--- src/rtl/sm3_cmprss_core.sv ---
// SM3 iterative compression core: one round per valid beat, V chained across blocks.
// Optional macro SM3_CMPRSS_BLK_RES_OUT_EN also publishes the intermediate V after every non-final block.
module sm3_cmprss_core (
  input  logic         clk,
  input  logic         rst_n,
  input  logic [31:0]  expnd_otpt_wj,
  input  logic [31:0]  expnd_otpt_wjj,
  input  logic         expnd_otpt_vld,
  input  logic         expnd_otpt_lst,
  output logic [255:0] cmprss_otpt_res,
  output logic         cmprss_otpt_vld
);

  localparam logic [255:0] IV = 256'h7380166f_4914b2b9_172442d7_da8a0600_a96f30bc_163138aa_e38dee4d_b0fb0e4e;
  localparam logic [31:0]  T_LO = 32'h79cc4519;
  localparam logic [31:0]  T_HI = 32'h7a879d8a;

  function automatic logic [31:0] rotl(input logic [31:0] x, input logic [4:0] n);
    logic [63:0] t;
    t = {x, x} << n;
    return t[63:32];
  endfunction

  function automatic logic [31:0] p0(input logic [31:0] x);
    return x ^ rotl(x, 5'd9) ^ rotl(x, 5'd17);
  endfunction

  // Working registers A..H packed with A in the top word, matching the digest layout.
  logic [255:0] st_q, st_d;
  logic [255:0] v_q, v_d;
  logic [255:0] res_q, res_d;
  logic [5:0]   j_q, j_d;
  logic         vld_q, vld_d;

  logic [31:0] a, b, c, d, e, f, g, h;
  logic [31:0] t_rot, a12, ss1, ss2, ff, gg, tt1, tt2;
  logic [255:0] rnd, vnew;
  logic        early;

  assign {a, b, c, d, e, f, g, h} = st_q;
  assign early = (j_q < 6'd16);

  always_comb begin
    t_rot = rotl(early ? T_LO : T_HI, j_q[4:0]);
    a12   = rotl(a, 5'd12);
    ss1   = rotl(a12 + e + t_rot, 5'd7);
    ss2   = ss1 ^ a12;
    ff    = early ? (a ^ b ^ c) : ((a & b) | (a & c) | (b & c));
    gg    = early ? (e ^ f ^ g) : ((e & f) | (~e & g));
    tt1   = ff + d + ss2 + expnd_otpt_wjj;
    tt2   = gg + h + ss1 + expnd_otpt_wj;
    rnd   = {tt1, a, rotl(b, 5'd9), c, p0(tt2), e, rotl(f, 5'd19), g};
    vnew  = v_q ^ rnd;
  end

  always_comb begin
    st_d  = st_q;
    v_d   = v_q;
    res_d = res_q;
    j_d   = j_q;
    vld_d = 1'b0;
    if (expnd_otpt_vld) begin
      j_d  = j_q + 6'd1;
      st_d = rnd;
      if (j_q == 6'd63) begin
        if (expnd_otpt_lst) begin
          // Reload IV on the same edge so the next message can start without a bubble.
          res_d = vnew;
          vld_d = 1'b1;
          v_d   = IV;
          st_d  = IV;
        end else begin
          v_d  = vnew;
          st_d = vnew;
`ifdef SM3_CMPRSS_BLK_RES_OUT_EN
          res_d = vnew;
          vld_d = 1'b1;
`else
          res_d = res_q;
`endif
        end
      end
    end
  end

  always_ff @(posedge clk) begin
    if (!rst_n) begin
      st_q  <= IV;
      v_q   <= IV;
      res_q <= '0;
      j_q   <= '0;
      vld_q <= 1'b0;
    end else begin
      st_q  <= st_d;
      v_q   <= v_d;
      res_q <= res_d;
      j_q   <= j_d;
      vld_q <= vld_d;
    end
  end

  assign cmprss_otpt_res = res_q;
  assign cmprss_otpt_vld = vld_q;

endmodule

--- config.mk ---
export PLATFORM = asap7
export DESIGN_NAME = sm3_cmprss_core
export DESIGN_NICKNAME = d
export VERILOG_FILES = /design/src/rtl/sm3_cmprss_core.sv
export SDC_FILE = /design/constraint.sdc
export NUM_CORES = 2
export LEC_CHECK = 0
export BUFFER_PORTS_ARGS = -buffer_cell BUFx2_ASAP7_75t_R
export CORE_MARGIN = 2
export CORE_UTILIZATION = 60
export CORNER = TC
export CTS_CLUSTER_SIZE = 25
export DETAILED_ROUTE_END_ITERATION = 7
export PLACE_DENSITY_LB_ADDON = 0.08
export SETUP_SLACK_MARGIN = 10.0
export SYNTH_ARGS = -nofsm -noshare
export SYNTH_HDL_FRONTEND = slang
export SYNTH_SLANG_ARGS = --single-unit
--- constraint.sdc ---
# times in ps, capacitances in fF
create_clock -name clk -period 2840 [get_ports clk]
set_clock_uncertainty 15 [all_clocks]
set_input_delay 142 -clock clk [delete_from_list [all_inputs] [get_ports clk]]
set_output_delay 142 -clock clk [all_outputs]
set_load 1 [all_outputs]
==> impl_metrics.toml <==
[synthesis]
ys_ff_latch = 775
yosysTopAreaCellShare_pct = 29.9
synth_ff_type = "DFFHQNx1"
async_flop_share_pct = 0
yosysSeqAreaShare_pct = 29.9
yosysWarnings = 1
syn_area_um2 = 756
syn_area_per_cell_um2 = 0.127
synthTopCellsByArea = "DFFHQNx1 30%, XOR2x2 6.8%, AO21x1 6.2%"
syn_inst = 5945
synth_nets = 6201
yosysUniqueCellTypes = 49
synth_top_cell_by_area = "DFFHQNx1"

[timing]
final.min_clock_period_ps = 1574
setup-tns-final_ps = 0
max_freq_mhz = 636
setup_violations = 0
maxSlewHeadroom_pct = 7.07
maxSlewViolCount = 0
post-route-period-util_pct = 55.4
worst_slack_ps = 1266
rsz0062_at_grt = "no"
hold_viol = 0
worst_pin_slew_ps = 297

[finish]
antenna_cells = 0
multi_input_area_um2 = 461
fillers = 6730
syn_to_final_growth_pct = 4.20
fin_nets = 6218
drive_gt1_share_pct = 35.0
register_area_um2 = 226

[detailed_routing]
drc = 0
routedWlPerCell_um = 3.75
wl_m2_um = 7750
route.m4.wl_um = 4790
ant_nets = 0
top_layer_used = "M7"
drt-total-wl_um = 23700
detailedRoute.firstIterationViolations = 1864
vias = 58741
via_per_inst = 9.29
first_pass_iters = 5
m3_length_um = 10400

[floorplanning]
initial_core_util_pct = 60.8
ios = 325
die_h_um = 39.5
fp.dieW_um = 39.5
core-area_mm2 = 0.00124
dieArea_mm2 = 0.00156
rows = 130

[critical_path]
cp_top_family = "compound AO/OA/AOI/OAI gates"
crit_fanout = 55
slowest_stage = "INVx1"
rr_startpoint = "j_q[4]$_SDFFE_PN0P_"
cpPeakStageDelay_ps = 112
cp.required_ps = 2914
reg2reg_to = "st_q[104]$_SDFFE_PN0P_"
timing.critical_path.buf_inv = 3
r2r_cells = 35
reg2reg_slack_ps = 1266
crit_arrival_ps = 1648
critPathKind = "reg2reg"
cp-startpoint = "j_q[4]$_SDFFE_PN0P_"
startpoint_type = "flip-flop"
crit_path_end_kind = "flip-flop"
crit_top_cell = "AO21x1"

[clock_tree]
cts.sinks = 775
cts_tree = "built"
ctsResizeCount = 0
cts_root_buf = "BUFx8"
clk_pin_slew_ps = 20
clk_latency_ps = 113
cts_setup_buffers = 0
htree_levels = 2
ctsHoldBuffers = 0
cts_buffers = 45
clock_path_buffers = 3

[hold_path]
holdPathStages = 1
min_to = "cmprss_otpt_res[239]$_SDFFE_PN0P_"
worstHoldStart = "cmprss_otpt_res[239]$_SDFFE_PN0P_"
hold_class = "reg2reg"

[grt]
grt_use_total_pct = 17.3
grt-ovfl-total = 0
grt_max_degree = 107
grt_pass1_vias = 47673
grt_pass1_wl_um = 32700

[placed_design]
portBuffers = 324
routabilityCongestion = 0.689
place_ws_ps = 1309
hpwl_um = 17600

[job]
max-cap-violations = 0

[status]
outcome = "finished, final reports clean"
## worst register-to-register path, delay by kind of cell, from the launching register on
family,cells,stage delay [ps]
compound gates,17,557
buf+inv,3,223
xor+xnor,4,156
fa+ha+maj,5,331
simple gates,6,218
flops,1,55
## final cells by class
cell class                      count  share of cell area, %
Inverter                          887                   4.93
Clock buffer                       67                   2.27
Sequential cell                   775                   28.7
Timing Repair Buffer              385                   3.97
Multi-Input combinational cell   3868                   58.5
Clock inverter                     17                  0.433
Tap cell                          326                   1.21
## through the flow
step,util [%],cells,instance area (um2),hold WS (ps)
after floorplan,-,5945,756,35.6
after global placement,61.5,6237,765,37.1
after detailed placement,61.5,6237,765,37.3
after CTS,63.2,6321,786,37.2
after global routing,63.4,6325,788,38.6
final,63.4,6325,788,37.2
## kinds of logic (layout without fill, tap and decap cells)
family / count (synthesis) / in the layout / share of synthesized area [%]
compound gates: 1967 / 1967 / 29.7
buf+inv: 1302 / 1356 / 9.16
simple gates: 1019 / 1019 / 11.9
flops: 775 / 775 / 29.9
xor+xnor: 582 / 582 / 12.4
fa+ha+maj: 300 / 300 / 7.02
## synth_stat cells (4+ instances only)
cell type,instances
INVx1,887
DFFHQNx1,775
AO21x1,540
OA21x2,444
BUFx2,408
XOR2x2,319
XNOR2x2,236
NOR2x1,224
AND2x2,216
AO22x1,204
AND3x1,195
FAx1,188
OR3x1,161
AOI21x1,137
NAND2x1,135
AO32x1,122
MAJx2,112
OA211x2,107
AOI22x1,102
OA222x2,96
OAI21x1,78
OR2x2,50
AO221x1,48
OAI22x1,44
XNOR2x1,22
AND4x1,15
OR4x1,13
AO222x2,11
OA22x2,11
AOI211x1,7
AO211x2,5
XOR2x1,5
AOI221x1,4
BUFx3,4
## state kept, by name, indices dropped and copies added (netlist names)
name	count
cmprss_otpt_res	256
st_q	256
cmprss_otpt_vld	1
v_q	256
j_q	6
## layer usage
| metal | global-route usage [%] | vias to the layer above |
|---|---|---|
| M3 | 31.7 | 5815 |
| M6 | 0.0857 | 2 |
| M5 | 3.33 | 35 |
| M4 | 10.0 | 532 |
| M1 | - | 19856 |
| M2 | 40.1 | 32501 |
| M7 | 0.0212 | - |
## worst max-delay path by stage
| stage | to | depth (start not counted) |
|---|---|---|
| 2_1_floorplan | st_q[245]$_SDFFE_PN0P_ | 39 |
| 3_3_place_gp | st_q[245]$_SDFFE_PN0P_ | 38 |
| 3_5_place_dp | st_q[245]$_SDFFE_PN0P_ | 38 |
| 4_1_cts | st_q[245]$_SDFFE_PN0P_ | 38 |
| 5_1_grt | st_q[104]$_SDFFE_PN0P_ | 35 |
| 6_report | st_q[104]$_SDFFE_PN0P_ | 35 |
## cells in the final DEF (no fill, tap or decap), types with 44 or more instances in the layout
| master | netlist | final |
|---|---|---|
| FAx1 | 188 | 188 |
| NAND2x1 | 135 | 135 |
| OA211x2 | 107 | 107 |
| OAI21x1 | 78 | 78 |
| AO221x1 | 48 | 48 |
| AND2x2 | 216 | 216 |
| BUFx3 | 4 | 44 |
| NOR2x1 | 224 | 224 |
| AOI21x1 | 137 | 137 |
| AOI22x1 | 102 | 102 |
| AND3x1 | 195 | 195 |
| OR3x1 | 161 | 161 |
| DFFHQNx1 | 775 | 769 |
| AO21x1 | 540 | 539 |
| XNOR2x2 | 236 | 236 |
| BUFx2 | 408 | 324 |
| INVx1 | 887 | 884 |
| OA21x2 | 444 | 444 |
| MAJx2 | 112 | 112 |
| OR2x2 | 50 | 50 |
| OA222x2 | 96 | 96 |
| XOR2x2 | 319 | 319 |
| AO32x1 | 122 | 122 |
| AO22x1 | 204 | 204 |
| OAI22x1 | 44 | 44 |
Power is not shown: default switching activity piles up to over one toggle a cycle in this logic, so the estimate is an artifact.
